### src/rtl/i2c_slave_ctrl.sv
// -----------------------------------------------------------------------------
// i2c_slave_ctrl
//
// Bit-level I2C slave transaction controller. It synchronises SCL/SDA,
// assembles the address byte for the external address/start-stop decoder,
// consumes the decoder's start/stop/match results, and sequences the
// address ACK, receive-byte and transmit-byte phases. SDA is open-drain:
// sda_out = 0 pulls the line low, sda_out = 1 releases it.
//
// Optional feature: define I2C_TIMEOUT_EN to add a stuck-SCL abort counter.
// Without it bus_timeout is tied low and a stuck bus waits for start/stop.
//
// Parameters:
//   TIMEOUT_CYCLES  clk cycles of unchanged SCL before abort (16..65535),
//                   only used with I2C_TIMEOUT_EN
//
// Ports:
//   clk, n_rst      system clock, asynchronous active-low reset
//   scl, sda_in     raw bus lines
//   start_found     start-condition pulse from decoder (also repeated start)
//   stop_found      stop-condition pulse from decoder
//   address_match   decoder: starting_byte matches a device address
//   rw_mode         decoder: 1 = master read, 0 = master write
//   rx_ready        consumer can accept a received byte
//   tx_data         byte to transmit, sampled in the tx_load cycle
//   starting_byte   captured address byte, to decoder
//   rx_data         last received data byte
//   rx_valid        one-cycle pulse: rx_data updated
//   tx_load         one-cycle pulse: tx_data sampled at the end of this cycle
//   sda_out         0 = pull SDA low, 1 = release
//   busy            high in any state other than IDLE
//   bus_timeout     one-cycle abort pulse
//   fsm_state       debug view of the state: 0 IDLE, 1 ADDR, 2 ADDR_ACK,
//                   3 RX, 4 RX_ACK, 5 TX, 6 TX_MACK, 7 IGNORE
//
// Handshakes: rx_valid and tx_load are single-cycle strobes with no
// back-pressure. rx_ready is only looked at on the ACK-slot SCL fall of a
// received byte, where it selects ACK (accept) or NACK (abandon transfer).
// -----------------------------------------------------------------------------
module i2c_slave_ctrl #(
    parameter int TIMEOUT_CYCLES = 65535
) (
    input  logic       clk,
    input  logic       n_rst,
    input  logic       scl,
    input  logic       sda_in,
    input  logic       start_found,
    input  logic       stop_found,
    input  logic       address_match,
    input  logic       rw_mode,
    input  logic       rx_ready,
    input  logic [7:0] tx_data,
    output logic [7:0] starting_byte,
    output logic [7:0] rx_data,
    output logic       rx_valid,
    output logic       tx_load,
    output logic       sda_out,
    output logic       busy,
    output logic       bus_timeout,
    output logic [2:0] fsm_state
);

    if (TIMEOUT_CYCLES < 16 || TIMEOUT_CYCLES > 65535) begin : g_timeout_range
        $error("i2c_slave_ctrl: TIMEOUT_CYCLES must be within 16..65535");
    end

    typedef enum logic [2:0] {
        IDLE     = 3'd0,
        ADDR     = 3'd1,
        ADDR_ACK = 3'd2,
        RX       = 3'd3,
        RX_ACK   = 3'd4,
        TX       = 3'd5,
        TX_MACK  = 3'd6,
        IGNORE   = 3'd7
    } state_t;

    state_t state;
    state_t next_state;

    // Same synchroniser depth as the decoder so our edge strobes line up
    // cycle-for-cycle with start_found/stop_found.
    logic scl_s1, scl_s2, scl_s3;
    logic sda_s1, sda_s2;
    logic scl_rise, scl_fall, sda_bit;

    logic [2:0] bit_cnt;
    logic       byte_full;   // 8 bits shifted in, waiting for the ACK-slot fall
    logic [7:0] shift_sr;    // receive shifter (address and data)
    logic [7:0] tx_sr;       // transmit shifter, MSB is the next bit to present
    logic       mack_seen;   // master ACKed the byte just sent
    logic       timeout_hit;

    always_ff @(posedge clk or negedge n_rst) begin
        if (!n_rst) begin
            scl_s1 <= 1'b1;
            scl_s2 <= 1'b1;
            scl_s3 <= 1'b1;
            sda_s1 <= 1'b1;
            sda_s2 <= 1'b1;
        end else begin
            scl_s1 <= scl;
            scl_s2 <= scl_s1;
            scl_s3 <= scl_s2;
            sda_s1 <= sda_in;
            sda_s2 <= sda_s1;
        end
    end

    assign scl_rise = scl_s2 & ~scl_s3;
    assign scl_fall = ~scl_s2 & scl_s3;
    assign sda_bit  = sda_s2;

`ifdef I2C_TIMEOUT_EN
    logic [15:0] to_cnt;

    always_ff @(posedge clk or negedge n_rst) begin
        if (!n_rst) begin
            to_cnt <= '0;
        end else if (state == IDLE || scl_rise || scl_fall) begin
            to_cnt <= '0;
        end else if (!timeout_hit) begin
            to_cnt <= to_cnt + 16'd1;
        end
    end

    assign timeout_hit = (state != IDLE) && (to_cnt == 16'(TIMEOUT_CYCLES));
`else
    assign timeout_hit = 1'b0;
`endif

    // State register
    always_ff @(posedge clk or negedge n_rst) begin
        if (!n_rst) begin
            state <= IDLE;
        end else begin
            state <= next_state;
        end
    end

    // Next-state logic: stop beats start beats timeout beats SCL edges.
    always_comb begin
        next_state = state;
        if (stop_found) begin
            next_state = IDLE;
        end else if (start_found) begin
            next_state = ADDR;
        end else if (timeout_hit) begin
            next_state = IDLE;
        end else begin
            case (state)
                ADDR:     if (scl_fall && byte_full)
                              next_state = address_match ? ADDR_ACK : IGNORE;
                ADDR_ACK: if (scl_fall)
                              next_state = rw_mode ? TX : RX;
                RX:       if (scl_fall && byte_full)
                              next_state = rx_ready ? RX_ACK : IGNORE;
                RX_ACK:   if (scl_fall)
                              next_state = RX;
                TX:       if (scl_fall && bit_cnt == 3'd7)
                              next_state = TX_MACK;
                TX_MACK: begin
                    if (scl_rise && sda_bit)
                        next_state = IGNORE;
                    else if (scl_fall && mack_seen)
                        next_state = TX;
                end
                default: ;
            endcase
        end
    end

    // Output logic. tx_load fires in the strobe cycle of every entry into TX,
    // so tx_data is captured on the same edge that drives bit 7 onto SDA.
    always_comb begin
        busy        = (state != IDLE);
        tx_load     = (next_state == TX) && (state != TX);
        bus_timeout = timeout_hit && !stop_found && !start_found;
        fsm_state   = state;
    end

    // Datapath: shifters, bit counter and the registered SDA driver. SDA only
    // changes on the edge after an scl_fall strobe, keeping it stable while
    // SCL is high.
    always_ff @(posedge clk or negedge n_rst) begin
        if (!n_rst) begin
            sda_out       <= 1'b1;
            starting_byte <= 8'h00;
            rx_data       <= 8'h00;
            rx_valid      <= 1'b0;
            bit_cnt       <= 3'd0;
            byte_full     <= 1'b0;
            shift_sr      <= 8'h00;
            tx_sr         <= 8'h00;
            mack_seen     <= 1'b0;
        end else begin
            rx_valid <= 1'b0;
            if (stop_found || start_found || timeout_hit) begin
                sda_out   <= 1'b1;
                bit_cnt   <= 3'd0;
                byte_full <= 1'b0;
                mack_seen <= 1'b0;
            end else begin
                case (state)
                    ADDR, RX: begin
                        if (scl_rise && !byte_full) begin
                            shift_sr <= {shift_sr[6:0], sda_bit};
                            if (bit_cnt == 3'd7) begin
                                bit_cnt   <= 3'd0;
                                byte_full <= 1'b1;
                                if (state == ADDR) begin
                                    starting_byte <= {shift_sr[6:0], sda_bit};
                                end else begin
                                    rx_data  <= {shift_sr[6:0], sda_bit};
                                    rx_valid <= 1'b1;
                                end
                            end else begin
                                bit_cnt <= bit_cnt + 3'd1;
                            end
                        end else if (scl_fall && byte_full) begin
                            byte_full <= 1'b0;
                            // ACK (pull low) only when the byte is accepted
                            sda_out <= !(next_state == ADDR_ACK || next_state == RX_ACK);
                        end
                    end
                    ADDR_ACK: begin
                        if (scl_fall) begin
                            if (rw_mode) begin
                                sda_out <= tx_data[7];
                                tx_sr   <= {tx_data[6:0], 1'b0};
                                bit_cnt <= 3'd0;
                            end else begin
                                sda_out <= 1'b1;
                            end
                        end
                    end
                    RX_ACK: begin
                        if (scl_fall) begin
                            sda_out <= 1'b1;
                            bit_cnt <= 3'd0;
                        end
                    end
                    TX: begin
                        if (scl_fall) begin
                            if (bit_cnt == 3'd7) begin
                                // bit 0 has been on the bus; free SDA for the master ACK
                                sda_out   <= 1'b1;
                                bit_cnt   <= 3'd0;
                                mack_seen <= 1'b0;
                            end else begin
                                sda_out <= tx_sr[7];
                                tx_sr   <= {tx_sr[6:0], 1'b0};
                                bit_cnt <= bit_cnt + 3'd1;
                            end
                        end
                    end
                    TX_MACK: begin
                        if (scl_rise && !sda_bit) begin
                            mack_seen <= 1'b1;
                        end else if (scl_fall && mack_seen) begin
                            mack_seen <= 1'b0;
                            sda_out   <= tx_data[7];
                            tx_sr     <= {tx_data[6:0], 1'b0};
                            bit_cnt   <= 3'd0;
                        end
                    end
                    default: begin
                        sda_out <= 1'b1;
                    end
                endcase
            end
        end
    end

endmodule

### config.mk
export PLATFORM = asap7
export DESIGN_NAME = i2c_slave_ctrl
export DESIGN_NICKNAME = d
export VERILOG_FILES = /design/src/rtl/i2c_slave_ctrl.sv
export SDC_FILE = /design/constraint.sdc
export NUM_CORES = 1
export LEC_CHECK = 0
export ABC_AREA = 1
export BUFFER_PORTS_ARGS = -buffer_cell BUFx2_ASAP7_75t_R
export CAP_MARGIN = 20
export CORE_ASPECT_RATIO = 2
export CORE_MARGIN = 0.5
export CORE_UTILIZATION = 50
export CORNER = TC
export DETAILED_ROUTE_END_ITERATION = 12
export PLACE_DENSITY = 0.81
export SLEW_MARGIN = 20
export SYNTH_ARGS = -nofsm -noshare
export SYNTH_HDL_FRONTEND = slang
export SYNTH_SLANG_ARGS = --single-unit
### constraint.sdc
# times in ps, capacitances in fF
create_clock -name clk -period 390 [get_ports clk]
set_clock_uncertainty 5 [all_clocks]
set_input_delay 78 -clock clk [delete_from_list [all_inputs] [get_ports clk]]
set_output_delay 78 -clock clk [all_outputs]
set_load 1 [all_outputs]
### asap7_excerpts/config.mk
# From asap7/config.mk (excerpt)
# A value set with ?= is a default, which the design's own settings replace.
export DONT_USE_CELLS          = *x1p*_ASAP7* *xp*_ASAP7*
export DONT_USE_CELLS          += SDF* ICG*
export PLACE_DENSITY ?= 0.60
export MIN_ROUTING_LAYER       ?= M2
export MIN_CLK_ROUTING_LAYER   ?= M4
export MAX_ROUTING_LAYER       ?= M7
### asap7_excerpts/tech.lef
# From asap7/lef/asap7_tech_1x_201209.lef (excerpt)
LAYER M1
  TYPE ROUTING ;
  DIRECTION VERTICAL ;
  PITCH 0.036 ;
  WIDTH 0.018 ;
END M1
LAYER M2
  TYPE ROUTING ;
  DIRECTION HORIZONTAL ;
  WIDTH 0.018 ;
  PITCH 0.045 0.036 ;
END M2
LAYER M3
  TYPE ROUTING ;
  DIRECTION VERTICAL ;
  PITCH 0.036 ;
  WIDTH 0.018 ;
END M3
LAYER M4
  TYPE ROUTING ;
  DIRECTION HORIZONTAL ;
  PITCH 0.048 ;
  WIDTH 0.024 ;
END M4
LAYER M5
  TYPE ROUTING ;
  DIRECTION VERTICAL ;
  PITCH 0.048 ;
  WIDTH 0.024 ;
END M5
LAYER M6
  TYPE ROUTING ;
  DIRECTION HORIZONTAL ;
  PITCH 0.064 ;
  WIDTH 0.032 ;
END M6
LAYER M7
  TYPE ROUTING ;
  DIRECTION VERTICAL ;
  PITCH 0.064 ;
  WIDTH 0.032 ;
  TYPE ROUTING ;
  DIRECTION VERTICAL ;
END M7
# From asap7/lef/asap7sc7p5t_28_R_1x_220121a.lef (excerpt)
SITE asap7sc7p5t
  CLASS CORE ;
  SIZE 0.054 BY 0.270 ;
END asap7sc7p5t
### asap7_excerpts/setRC.tcl
# From asap7/setRC.tcl (excerpt)
# Resistance in kohm and capacitance in fF, per um of wire. Final timing uses extracted values instead.
set_layer_rc -layer M2 -resistance 4.62311E-02 -capacitance 1.84542E-01
set_layer_rc -layer M3 -resistance 3.63251E-02 -capacitance 1.53955E-01
set_layer_rc -layer M4 -resistance 2.03083E-02 -capacitance 1.89434E-01
set_layer_rc -layer M5 -resistance 1.93005E-02 -capacitance 1.71593E-01
set_layer_rc -layer M6 -resistance 1.18619E-02 -capacitance 1.76146E-01
set_layer_rc -layer M7 -resistance 1.25311E-02 -capacitance 1.47030E-01
set_wire_rc -signal -resistance 3.23151E-02 -capacitance 1.73323E-01
set_wire_rc -clock -resistance 5.13971E-02 -capacitance 1.44549E-01
### asap7_excerpts/cells.lib
/* Parts of the Liberty data used for synthesis and timing (excerpt, values as in the source).
   Cells: for some kinds of gate, the type with the most total area after synthesis (run 1). Some
   cells of the worst setup path after layout (run 1) are included. Delay tables are given for some
   arcs of that path. All files have the units and conditions of the first. Everything else is left
   out. */
/* asap7/lib/NLDM/asap7sc7p5t_AO_RVT_TT_nldm_211120.lib.gz */
library (asap7sc7p5t_AO_RVT_TT_nldm_211120) {
  delay_model : table_lookup;
  capacitive_load_unit (1,ff);
  leakage_power_unit : "1pW";
  time_unit : "1ps";
  voltage_unit : "1V";
  nom_temperature : 25;
  nom_voltage : 0.7;
  operating_conditions (PVT_0P7V_25C) {
    process : 1;
    temperature : 25;
    voltage : 0.7;
  }
  cell (AO21x1_ASAP7_75t_R) {
    area : 0.08748;
    leakage_power () {
      value : 121.333;
    }
    pin (Y) {
      direction : output;
      function : "(A1 * A2) + (B)";
      max_capacitance : 46.08;
    }
    pin (A1) {
      direction : input;
      capacitance : 0.556025;
    }
    pin (A2) {
      direction : input;
      capacitance : 0.57002;
    }
    pin (B) {
      direction : input;
      capacitance : 0.570737;
    }
  }
}
/* asap7/lib/NLDM/asap7sc7p5t_INVBUF_RVT_TT_nldm_220122.lib.gz */
library (asap7sc7p5t_INVBUF_RVT_TT_nldm_211120) {
  cell (INVx1_ASAP7_75t_R) {
    area : 0.04374;
    leakage_power () {
      value : 51.1588;
    }
    pin (Y) {
      direction : output;
      function : "!A";
      max_capacitance : 46.08;
    }
    pin (A) {
      direction : input;
      capacitance : 0.619928;
    }
  }
}
/* asap7/lib/NLDM/asap7sc7p5t_SEQ_RVT_TT_nldm_220123.lib */
library (asap7sc7p5t_SEQ_RVT_TT_nldm_220123) {
  lu_table_template (delay_template_7x7) {
    variable_1 : input_net_transition;
    variable_2 : total_output_net_capacitance;
  }
  cell (DFFASRHQNx1_ASAP7_75t_R) {
    area : 0.37908;
    leakage_power () {
      value : 288.555;
    }
    pin (QN) {
      direction : output;
      function : "IQN";
      max_capacitance : 46.08;
      timing () {
        related_pin : "CLK";
        timing_sense : non_unate;
        timing_type : rising_edge;
        cell_fall (delay_template_7x7) {
          index_1 ("5, 10, 20, 40, 80, 160, 320");
          index_2 ("0.72, 1.44, 2.88, 5.76, 11.52, 23.04, 46.08");
          values ( \
            "52.3163, 58.133, 67.2161, 80.6453, 102.26, 141.037, 216.121", \
            "54.0278, 59.8579, 68.9454, 82.3745, 103.994, 142.767, 217.848", \
            "57.3852, 63.2169, 72.3062, 85.7377, 107.359, 146.133, 221.215", \
            "63.0432, 68.8819, 77.9739, 91.4094, 113.046, 151.79, 226.828", \
            "71.2421, 77.1001, 86.1947, 99.6339, 121.274, 160.028, 235.072", \
            "82.509, 88.3227, 97.4044, 110.844, 132.466, 171.227, 246.26", \
            "97.6352, 103.419, 112.47, 125.896, 147.549, 186.348, 261.403" \
          );
        }
      }
    }
    pin (CLK) {
      direction : input;
      capacitance : 0.462899;
    }
    pin (D) {
      direction : input;
      capacitance : 0.561679;
    }
    pin (RESETN) {
      direction : input;
      capacitance : 0.73979;
    }
    pin (SETN) {
      direction : input;
      capacitance : 1.07945;
    }
    ff (IQN,IQNN) {
      clear : "!SETN";
      clocked_on : "CLK";
      next_state : "!D";
      preset : "!RESETN";
    }
  }
}
/* asap7/lib/NLDM/asap7sc7p5t_SIMPLE_RVT_TT_nldm_211120.lib.gz */
library (asap7sc7p5t_SIMPLE_RVT_TT_nldm_211120) {
  lu_table_template (delay_template_7x7_x1) {
    variable_1 : input_net_transition;
    variable_2 : total_output_net_capacitance;
  }
  cell (AND3x1_ASAP7_75t_R) {
    area : 0.08748;
    pin (Y) {
      direction : output;
      function : "(A * B * C)";
      max_capacitance : 46.08;
      timing () {
        related_pin : "C";
        timing_sense : positive_unate;
        timing_type : combinational;
        cell_fall (delay_template_7x7_x1) {
          index_1 ("5, 10, 20, 40, 80, 160, 320");
          index_2 ("0.72, 1.44, 2.88, 5.76, 11.52, 23.04, 46.08");
          values ( \
            "15.2217, 17.9227, 22.8361, 32.3047, 51.0386, 88.4037, 163.031", \
            "17.0598, 19.7513, 24.6789, 34.1354, 52.8242, 90.1979, 164.866", \
            "20.4921, 23.1757, 28.1149, 37.596, 56.3429, 93.7186, 168.351", \
            "25.9776, 28.7748, 33.8401, 43.3522, 62.1222, 99.5001, 174.129", \
            "33.5416, 36.483, 41.5734, 51.1135, 69.9449, 107.366, 182.001", \
            "43.6568, 46.8735, 52.1871, 61.8455, 80.6515, 118.115, 192.813", \
            "57.1916, 60.8755, 66.6782, 76.5294, 95.3139, 132.64, 207.373" \
          );
        }
      }
    }
    pin (A) {
      direction : input;
      capacitance : 0.589755;
    }
    pin (B) {
      direction : input;
      capacitance : 0.553015;
    }
    pin (C) {
      direction : input;
      capacitance : 0.55229;
    }
  }
  cell (NOR2x1_ASAP7_75t_R) {
    area : 0.08748;
    leakage_power () {
      value : 82.0628;
    }
    pin (Y) {
      direction : output;
      function : "(!A * !B)";
      max_capacitance : 46.08;
    }
    pin (A) {
      direction : input;
      capacitance : 1.00136;
    }
    pin (B) {
      direction : input;
      capacitance : 1.01718;
    }
  }
}
======== The excerpt's cells in the synthesized netlist (run 1) ========
instances and area
  cell type                      number  total area (µm²)
  DFFASRHQNx1                    45      17.059
  AO21x1                         41      3.587
  NOR2x1                         41      3.587
  INVx1                          47      2.056
  AND3x1                         13      1.137
  types not in the excerpt (29)  90      9.929
  all cells                      277     37.354

======== Worst setup path after layout (run 1), arc by arc ========
With extracted wires. A load is pins plus wire; the timer also models wire resistance, so a delay can differ from the table's value at that load.
start of the path
  path type ............................... register to output
  clock arrival at the launching flip-flop .. 57.3 ps
arcs
  cell type    pins     edges       input wire delay (ps)  input transition (ps)  fanout  output load (fF)  arc delay (ps)  arrival at the output (ps)
  DFFASRHQNx1  CLK->QN  rise->fall  0.0                    26.8                   2       2.22              69.9            127.2
  BUFx6f       A->Y     fall->fall  0.3                    34.2                   5       10.69             30.1            157.7
  NAND2x2      A->Y     fall->rise  1.8                    20.0                   4       5.30              23.5            182.9
  NOR2x1       B->Y     rise->fall  0.2                    31.5                   2       1.98              19.7            202.8
  AO21x1       A1->Y    fall->fall  0.2                    21.6                   1       1.17              26.7            229.7
  NOR2x1       B->Y     fall->rise  0.1                    13.4                   1       1.10              12.2            242.0
  NAND2x1      B->Y     rise->fall  0.1                    15.2                   1       1.01              10.2            252.3
  OAI21x1      A2->Y    fall->rise  0.1                    11.5                   2       2.03              17.2            269.6
  INVx2        A->Y     rise->fall  0.2                    25.8                   2       1.23              9.9             279.6
  AND3x1       C->Y     fall->fall  0.1                    10.2                   1       0.74              17.2            296.9
  BUFx3        A->Y     fall->fall  0.1                    9.0                    1       1.17              17.6            314.6
at the end point
  arrival time ............................ 314.6 ps
  required time ........................... 307.0 ps
  slack ................................... -7.6 ps

==> results of run 1 <==
==> metrics by stage <==
stage / power, uW / hold slack [ps] / setup WS, ps
after floorplan: 164 / 41.6 / 65.9
after global placement: 173 / 41.9 / 43.6
after detailed placement: 175 / 42.6 / 38.0
after CTS: 248 / 11.5 / -5.58
after global routing: 257 / 7.93 / -20.1
final: 247 / 13.1 / -7.64
==> kinds of logic (layout without fill, tap and decap cells) <==
| kind of cell | count (synthesis) | after routing | synth area share (%) |
|---|---|---|---|
| AO/OA/AOI/OAI | 67 | 67 | 17.4 |
| flip-flops | 45 | 45 | 45.7 |
| other | 2 | 46 | 0.234 |
| AND/OR/NAND/NOR | 97 | 97 | 25.7 |
| XOR/XNOR | 2 | 2 | 0.859 |
| buffers and inverters | 64 | 122 | 10.2 |
==> how the worst max path moves through the flow <==
stage / from / endpoint / cells past startpoint
after detailed placement: scl_s3$_DFF_PN1_ / tx_load / 10
after CTS: fsm_state[0]$_DFF_PN0_ / tx_load / 10
after floorplan: fsm_state[2]$_DFF_PN0_ / tx_load / 10
final: fsm_state[0]$_DFF_PN0_ / tx_load / 10
after global routing: fsm_state[1]$_DFF_PN0_ / tx_load / 11
after global placement: scl_s3$_DFF_PN1_ / tx_load / 10
==> flip-flops by register name (all words and copies together), names as in the netlist, 3 cells and up <==
name and cells:
rx_data 8, fsm_state 3, bit_cnt 3, starting_byte 8, tx_sr 7, shift_sr 7
==> area by class of cell <==
cell class,count,area [um2],area share (%)
multi-input combinational,166,17.1,36.2
sequential,45,17.1,36.0
timing repair buffer,62,5.22,11.0
tap,90,2.62,5.54
inverter,53,2.60,5.48
tie,46,2.01,4.25
clock buffer,5,0.510,1.08
clock inverter,2,0.190,0.400
==> synth_stat cells, types with 2 or more instances <==
cell type,n,area (um2)
INVx2,3,0.175
AO21x1,41,3.59
OAI21x1,12,1.40
OR3x1,3,0.262
NOR3x1,5,0.802
AOI21x1,2,0.233
AO21x2,3,0.306
NAND2x1,17,1.49
NAND3x1,5,0.802
INVx3,2,0.146
NOR2x2,2,0.292
BUFx6f,3,0.437
INVx1,47,2.06
AND3x1,13,1.14
BUFx2,5,0.365
AO32x1,2,0.233
OA21x2,6,0.612
AND2x2,4,0.350
NAND2x2,2,0.292
NOR2x1,41,3.59
BUFx3,2,0.175
DFFASRHQNx1,45,17.1
==> power by group through the flow <==
stage               Combinational (uW)  Clock [uW]  Sequential, uW
floorplan                         37.7           0             126
CTS                               49.8        73.0             125
finish                            50.0        71.5             126
detailed placement                46.6           0             128
global route                      52.8        77.8             127
global placement                  45.7           0             128
==> worst max-delay path: stages (launching register included) <==
cell	delay, ps
DFFASRHQNx1	70
BUFx6f	30
NAND2x2	23
NOR2x1	20
AO21x1	27
NOR2x1	12
NAND2x1	10
OAI21x1	17
INVx2	10
AND3x1	17
BUFx3	18
==> metal layers <==
layer / global-route usage (%) / wire (um)
M6: 0 / 0
M5: 3.14 / 19
M2: 19.4 / 233
M7: 0 / 0
M3: 21.3 / 377
M4: 1.90 / 44
==> timing repair <==
item,CTS,global route
gates cloned,1,0
resized for setup,17,3
setup buffers,14,3
setup endpoints to repair,1,1
hold buffers,0,0
pin swaps,9,7
==> out/results.txt, run 1 <==
Share of layout cells above drive strength 1 = 28.2%
Final hold vios = 0
Residual DRC = 0
Ys async rst share = 100%
WP data required = 307 ps
Slew headroom = 53.2%
Final WL = 675 um
Finished layout cell area = 47.4 um2
Routed vias = 2,609
WL/cell = 1.44 um
Initial Util = 50.8%
Critical R2R Launch = fsm_state[2]$_DFF_PN0_
Clock share of power = 28.9%
Failing checks = negative setup slack
Core area = 73.5 um2
Synth cell types = 34
GPL Wtd Cong = 0.529
P_leak = 0.0371 uW
Final period utilization = 102%
Drt first pass iters = 2
Worst Hold Class = input port to flop
Skew-Pair Late Insertion Delay = 58 ps
Status = complete, but fails checks
WHS Path Cells = 1
Pwr dens = 5220 nW/um2
CP Data Arrival Time = 315 ps
H-tree depth = 2
Post-Synthesis Cells = 277
Predominant post-synthesis flop cell = DFFASRHQNx1
ANT cells = 0
CTS tree = built
Setup slack, reg-to-reg = 56 ps
Vias in the first global route = 2,609
Post-DR vias/cell = 5.56
Worst-path clk slew = 27 ps
Iter 0 DRT Violations = 60
DIE WIDTH = 7.11 um
Worst r2r path cells = 10
CTS Root Buffer Type = BUFx4
Sequential share of power = 50.9%
RSZ-0062 raised after global routing = true
Sequential share of the synthesized area = 45.7%
Synth Register Bits = 45
Hold path start = sda_in
Row count = 45
DRT antenna net count = 0
Ys Warns = 1
Area grow syn2layout = 26.8%
Core Util, Final = 64.4%
IO Port Bufs = 39
Logic pwr share = 20.2%
Die ar. = 94.0 um2
Layout Nets = 396
DP Wirelength = 492 um
Syn_area_per_cell = 0.135 um2
CP max FO = 5
Total placed cells including tap cells = 444
Final worst setup slack = -7.64 ps
Global Route Usage Sum = 9.49%
Total CTS buffers = 5
Critical setup path kind = flop to output pin
Most frequent cells in the layout = 45 x INVx1, 45 x DFFASRHQNx1, 45 x TIEHIx1
RR Endpoint = bit_cnt[2]$_DFFE_PN0P_
Wire length of the first global-routing pass = 1140 um
Max frequency = 2.51 GHz
Min cycle time layout = 398 ps
Filler cells = 381
Worst-Margin Slew = 150 ps
Peak supply drop = 0.00239 V
Global route total overflow = 0
IO Count = 41
Hold EP = sda_s1$_DFF_PN1_
Clk sinks = 45
Fin. max-slew vios = 0
Area of placed instances = 43.9 um2
Max-cap violation count = 0
Final TNS setup = -7.64 ps
Largest net degree at the start of global routing = 33
CP Launch Type = flop
Final std cells w/o fill = 469
Max Root-Sink Buffers = 2
Internal power = 160 uW
Setup violations, final = 1
Die Y = 13.2 um
Synthesized area = 37.4 um2
Worst setup EP type = output pin
Switch Pwr = 87.0 uW
Sw frac = 35.2%
No activity file was read; power rests on OpenSTA's default activity.
==> run 2, diff against run 1 <==
RECOVER_POWER = 50   (was not set)
==> out/results.txt, run 2 (synthesis gave the netlist of run 1 again) <==
Status = complete, but fails checks
Failing checks = negative setup slack
Critical setup path kind = flop to output pin
Pwr dens = 5220 nW/um2
CP most frequent cell = NOR2x1
Skew-Pair Late Insertion Delay = 58 ps
DP Wirelength = 492 um
Final hold vios = 0
WL/cell = 1.44 um
RR Endpoint = bit_cnt[2]$_DFFE_PN0P_
Drt first pass iters = 2
Wire length of the first global-routing pass = 1140 um
H-tree depth = 2
Slowest stage delay, CP = 70 ps
Slew headroom = 53.3%
Critical R2R Launch = fsm_state[2]$_DFF_PN0_
DIE WIDTH = 7.11 um
Area grow syn2layout = 26.7%
Finished layout cell area = 47.3 um2
Share of layout cells above drive strength 1 = 28.2%
P_leak = 0.0370 uW
Core Util, Final = 64.4%
RSZ-0062 raised after global routing = true
Setup violations, final = 1
IO Port Bufs = 39
Initial Util = 50.8%
Worst Hold Class = input port to flop
Max frequency = 2.51 GHz
Hold path start = sda_in
Largest net degree at the start of global routing = 33
Row count = 45
CP max-delay cell = DFFASRHQNx1
Global route total overflow = 0
CTS Hold Bufs = 0
Total CTS buffers = 5
WP data required = 307 ps
Residual DRC = 0
Wl on M2 = 234 um
Final period utilization = 102%
Layout Nets = 396
WHS Path Cells = 1
Worst-Margin Slew = 149 ps
DR WL M4 = 44 um
Clk sinks = 45
CTS Root Buffer Type = BUFx4
Dpl ws = 38.0 ps
Worst r2r path cells = 10
Largest regs = rx_data x8, starting_byte x8
GPL Wtd Cong = 0.529
Worst setup EP type = output pin
DRT antenna net count = 0
CP Data Arrival Time = 315 ps
CP Launch Type = flop
Die ar. = 94.0 um2
CTS tree = built
Final WL = 675 um
Iter 0 DRT Violations = 60
CP max FO = 5
Max Root-Sink Buffers = 2
Vias in the first global route = 2,609
Max-cap violation count = 0
Post-DR vias/cell = 5.57
Area of placed instances = 43.9 um2
Min cycle time layout = 398 ps
Setup slack, reg-to-reg = 56 ps
Most frequent cells in the layout = 45 x INVx1, 45 x DFFASRHQNx1, 45 x TIEHIx1
Hold EP = sda_s1$_DFF_PN1_
Core area = 73.5 um2
Global Route Usage Sum = 9.49%
Final worst setup slack = -7.67 ps
Worst-path clk slew = 27 ps
Peak supply drop = 0.00239 V
IO Count = 41
M3 Wirelength = 377 um
Fin. max-slew vios = 0
Die Y = 13.2 um
Worst path cell trace = BUFx6f, NAND2x2, NOR2x1, AO21x1, NOR2x1, NAND2x1, OAI21x1, INVx2, AND3x1, BUFx3
Final TNS setup = -7.67 ps
Routed vias = 2,613
ANT cells = 0
==> run 2: changes by cell type in the layout (fill, tap and decap cells not counted) <==
cell	previous run	this run
BUFx2	38	40
BUFx3	18	16
==> run 2: worst max-delay path by stage <==
stage	startpoint	endpoint	slack (ps)	depth (start not counted)
6_report	fsm_state[0]$_DFF_PN0_	tx_load	-8	10
5_1_grt	fsm_state[1]$_DFF_PN0_	tx_load	-20	11
4_1_cts	fsm_state[0]$_DFF_PN0_	tx_load	-6	10
3_5_place_dp	scl_s3$_DFF_PN1_	tx_load	38	10
3_3_place_gp	scl_s3$_DFF_PN1_	tx_load	44	10
2_1_floorplan	fsm_state[2]$_DFF_PN0_	tx_load	66	10
==> run 2: cell type report <==
class	count	area, um2
clock inverter	2	0.190
timing repair buffer	62	5.19
tap	90	2.62
fill	381	26.2
inverter	53	2.60
tie	46	2.01
sequential	45	17.1
multi-input combinational	166	17.1
clock buffer	5	0.510
==> run 2: through the flow <==
step	total power (uW)	cells	hold WS (ps)
2_1_floorplan	164	321	41.6
4_1_cts	248	466	11.5
6_report	247	469	13.1
3_5_place_dp	175	444	42.6
3_3_place_gp	173	444	41.9
5_1_grt	257	469	7.93
==> run 2: metal layers <==
metal	vias to the layer above	global-route usage, %	part of all wire, %
M1	1026	-	-
M2	1430	19.4	35
M3	131	21.3	56
M4	26	1.90	6.5
M5	0	3.14	2.8
M6	0	0	0
M7	-	0	0
==> run 2: repair_timing <==
item	in CTS	in global routing
pin swaps	9	7
hold endpoints to repair	0	0
gates resized for setup	17	3
setup buffers	14	3
setup endpoints to repair	1	1
gates cloned	1	0
==> run 2: power breakdown <==
group	switching (uW)	total, uW	leakage (uW)	internal, uW
Combinational	26.0	49.9	0.0288	23.9
Sequential	15.8	126	0.00736	110
Clock	45.2	71.5	0.000827	26.3
Total	87.0	247	0.0370	160
==> run 2: critical path, delay by kind of cell, from the launching register on <==
kind            cells  cell delay, ps
compound gates      2              44
buf+inv             3              58
flops               1              70
simple gates        5              83
==> run 3, diff against run 2 <==
CORE_UTILIZATION = 55   (was 50)
PLACE_DENSITY = 0.87   (was 0.81)
==> out/results.txt, run 3 (synthesis gave the netlist of run 1 again) <==
Status = complete, but fails checks
IO Count = 41
Slew headroom = 60.4%
Worst-Margin Slew = 127 ps
CP max FO = 9
CTS Root Buffer Type = BUFx4
Row count = 43
Setup violations, final = 1
Global Route Usage Sum = 10.3%
Total placed cells including tap cells = 443
CTS tree = built
Global route total overflow = 0
Drt first pass iters = 2
Max-cap violation count = 0
Wl on M2 = 233 um
Critical setup path kind = flop to output pin
DR WL M4 = 52 um
P_leak = 0.0365 uW
Core area = 67.1 um2
WHS Path Cells = 1
Vias in the first global route = 2,636
RSZ-0062 raised after global routing = true
Worst Hold Class = input port to flop
Critical Path Start = fsm_state[0]$_DFF_PN0_
Worst r2r path cells = 10
Final WL = 666 um
RR Endpoint = tx_sr[5]$_DFFE_PN0P_
Pwr dens = 5370 nW/um2
Initial Util = 55.7%
DIE WIDTH = 6.83 um
Final std cells w/o fill = 467
Worst setup EP type = output pin
Max frequency = 2.47 GHz
Tot Pwr = 253 uW
Iter 0 DRT Violations = 42
Largest regs = rx_data x8, starting_byte x8
Post-DR vias/cell = 5.74
Peak supply drop = 0.00472 V
Setup slack, reg-to-reg = 58 ps
CP endpoint = tx_load
Wire length of the first global-routing pass = 1110 um
Failing checks = negative setup slack
CTS Hold Bufs = 0
Worst-path clk slew = 29 ps
CP Launch Type = flop
WP data required = 307 ps
Layout Nets = 397
Max Root-Sink Buffers = 2
ANT cells = 0
Dpl ws = 35.8 ps
Skew-Pair Late Insertion Delay = 60 ps
Area grow syn2layout = 26.1%
Share of layout cells above drive strength 1 = 27.8%
Die Y = 12.7 um
DP Wirelength = 493 um
DRT antenna net count = 0
Final worst setup slack = -14.4 ps
Most frequent cells in the layout = 45 x INVx1, 45 x DFFASRHQNx1, 45 x TIEHIx1
GPL Wtd Cong = 0.513
Routed vias = 2,679
H-tree depth = 2
Total CTS buffers = 5
Die ar. = 86.4 um2
Clk sinks = 45
CP Data Arrival Time = 321 ps
Min cycle time layout = 404 ps
Residual DRC = 0
Largest net degree at the start of global routing = 27
M3 Wirelength = 360 um
Final period utilization = 104%
Fin. max-slew vios = 0
IO Port Bufs = 39
Final hold vios = 0
WL/cell = 1.43 um
Critical R2R Launch = fsm_state[1]$_DFF_PN0_
[run 3: cell types whose count changed in the layout (fill, tap and decap cells not counted), sizes merged]
cell	change
BUF	+1
CKINVDC	+1
[run 3: worst max-delay path, stage by stage (launching register included)]
cell and delay (ps):
DFFASRHQNx1 65, BUFx6f 29, INVx1 19, AND3x2 39, OAI21x1 17, NAND3x1 20, OAI21x1 17, INVx2 11
AND3x1 25, BUFx3 18
[run 3: through the flow]
| step | TNS (ps) | instance area [um2] | util [%] | hold slack, ps |
|---|---|---|---|---|
| floorplan | 0 | 39.3 | - | 41.6 |
| CTS | -10.5 | 46.0 | 68.5 | 9.51 |
| global placement | 0 | 44.1 | 65.7 | 41.7 |
| global route | -23.5 | 47.1 | 70.2 | 6.54 |
| detailed placement | 0 | 44.1 | 65.7 | 42.2 |
| finish | -14.4 | 47.1 | 70.2 | 10.9 |
[run 3: worst min path at each step]
stage,from,end
after detailed placement,sda_s1$_DFF_PN1_,sda_bit$_DFF_PN1_
after global routing,sda_in,sda_s1$_DFF_PN1_
after global placement,sda_s1$_DFF_PN1_,sda_bit$_DFF_PN1_
after CTS,sda_in,sda_s1$_DFF_PN1_
final,sda_in,sda_s1$_DFF_PN1_
after floorplan,scl_s1$_DFF_PN1_,scl_s2$_DFF_PN1_
[run 3: layer usage]
metal / part of all wire (%) / GRT usage [%]
M7: 0 / 0
M6: 0 / 0
M5: 3.0 / 3.81
M4: 7.8 / 1.95
M3: 54 / 21.8
M2: 35 / 22.5
[run 3: report_power, final]
group	leakage, uW	switching (uW)	internal [uW]
registers	0.00736	14.5	110
logic	0.0282	25.8	24.3
clock network	0.000969	50.2	28.2
total	0.0365	90.5	162
[run 3: repair_timing]
item	CTS	global route
endpoints found under the setup margin	1	1
endpoints found under the hold margin	0	0
pin swaps	5	8
setup buffers	8	8
resized for setup	7	5
[run 3: final cells by class]
type,count,area (um2)
fillers,347,20.0
flip-flops and latches,45,17.1
clock inverters,3,0.510
repair buffers,63,5.18
tie cells,46,2.01
well taps,86,2.51
inverters,53,2.60
multi-input cells,166,16.7
clock buffers,5,0.510
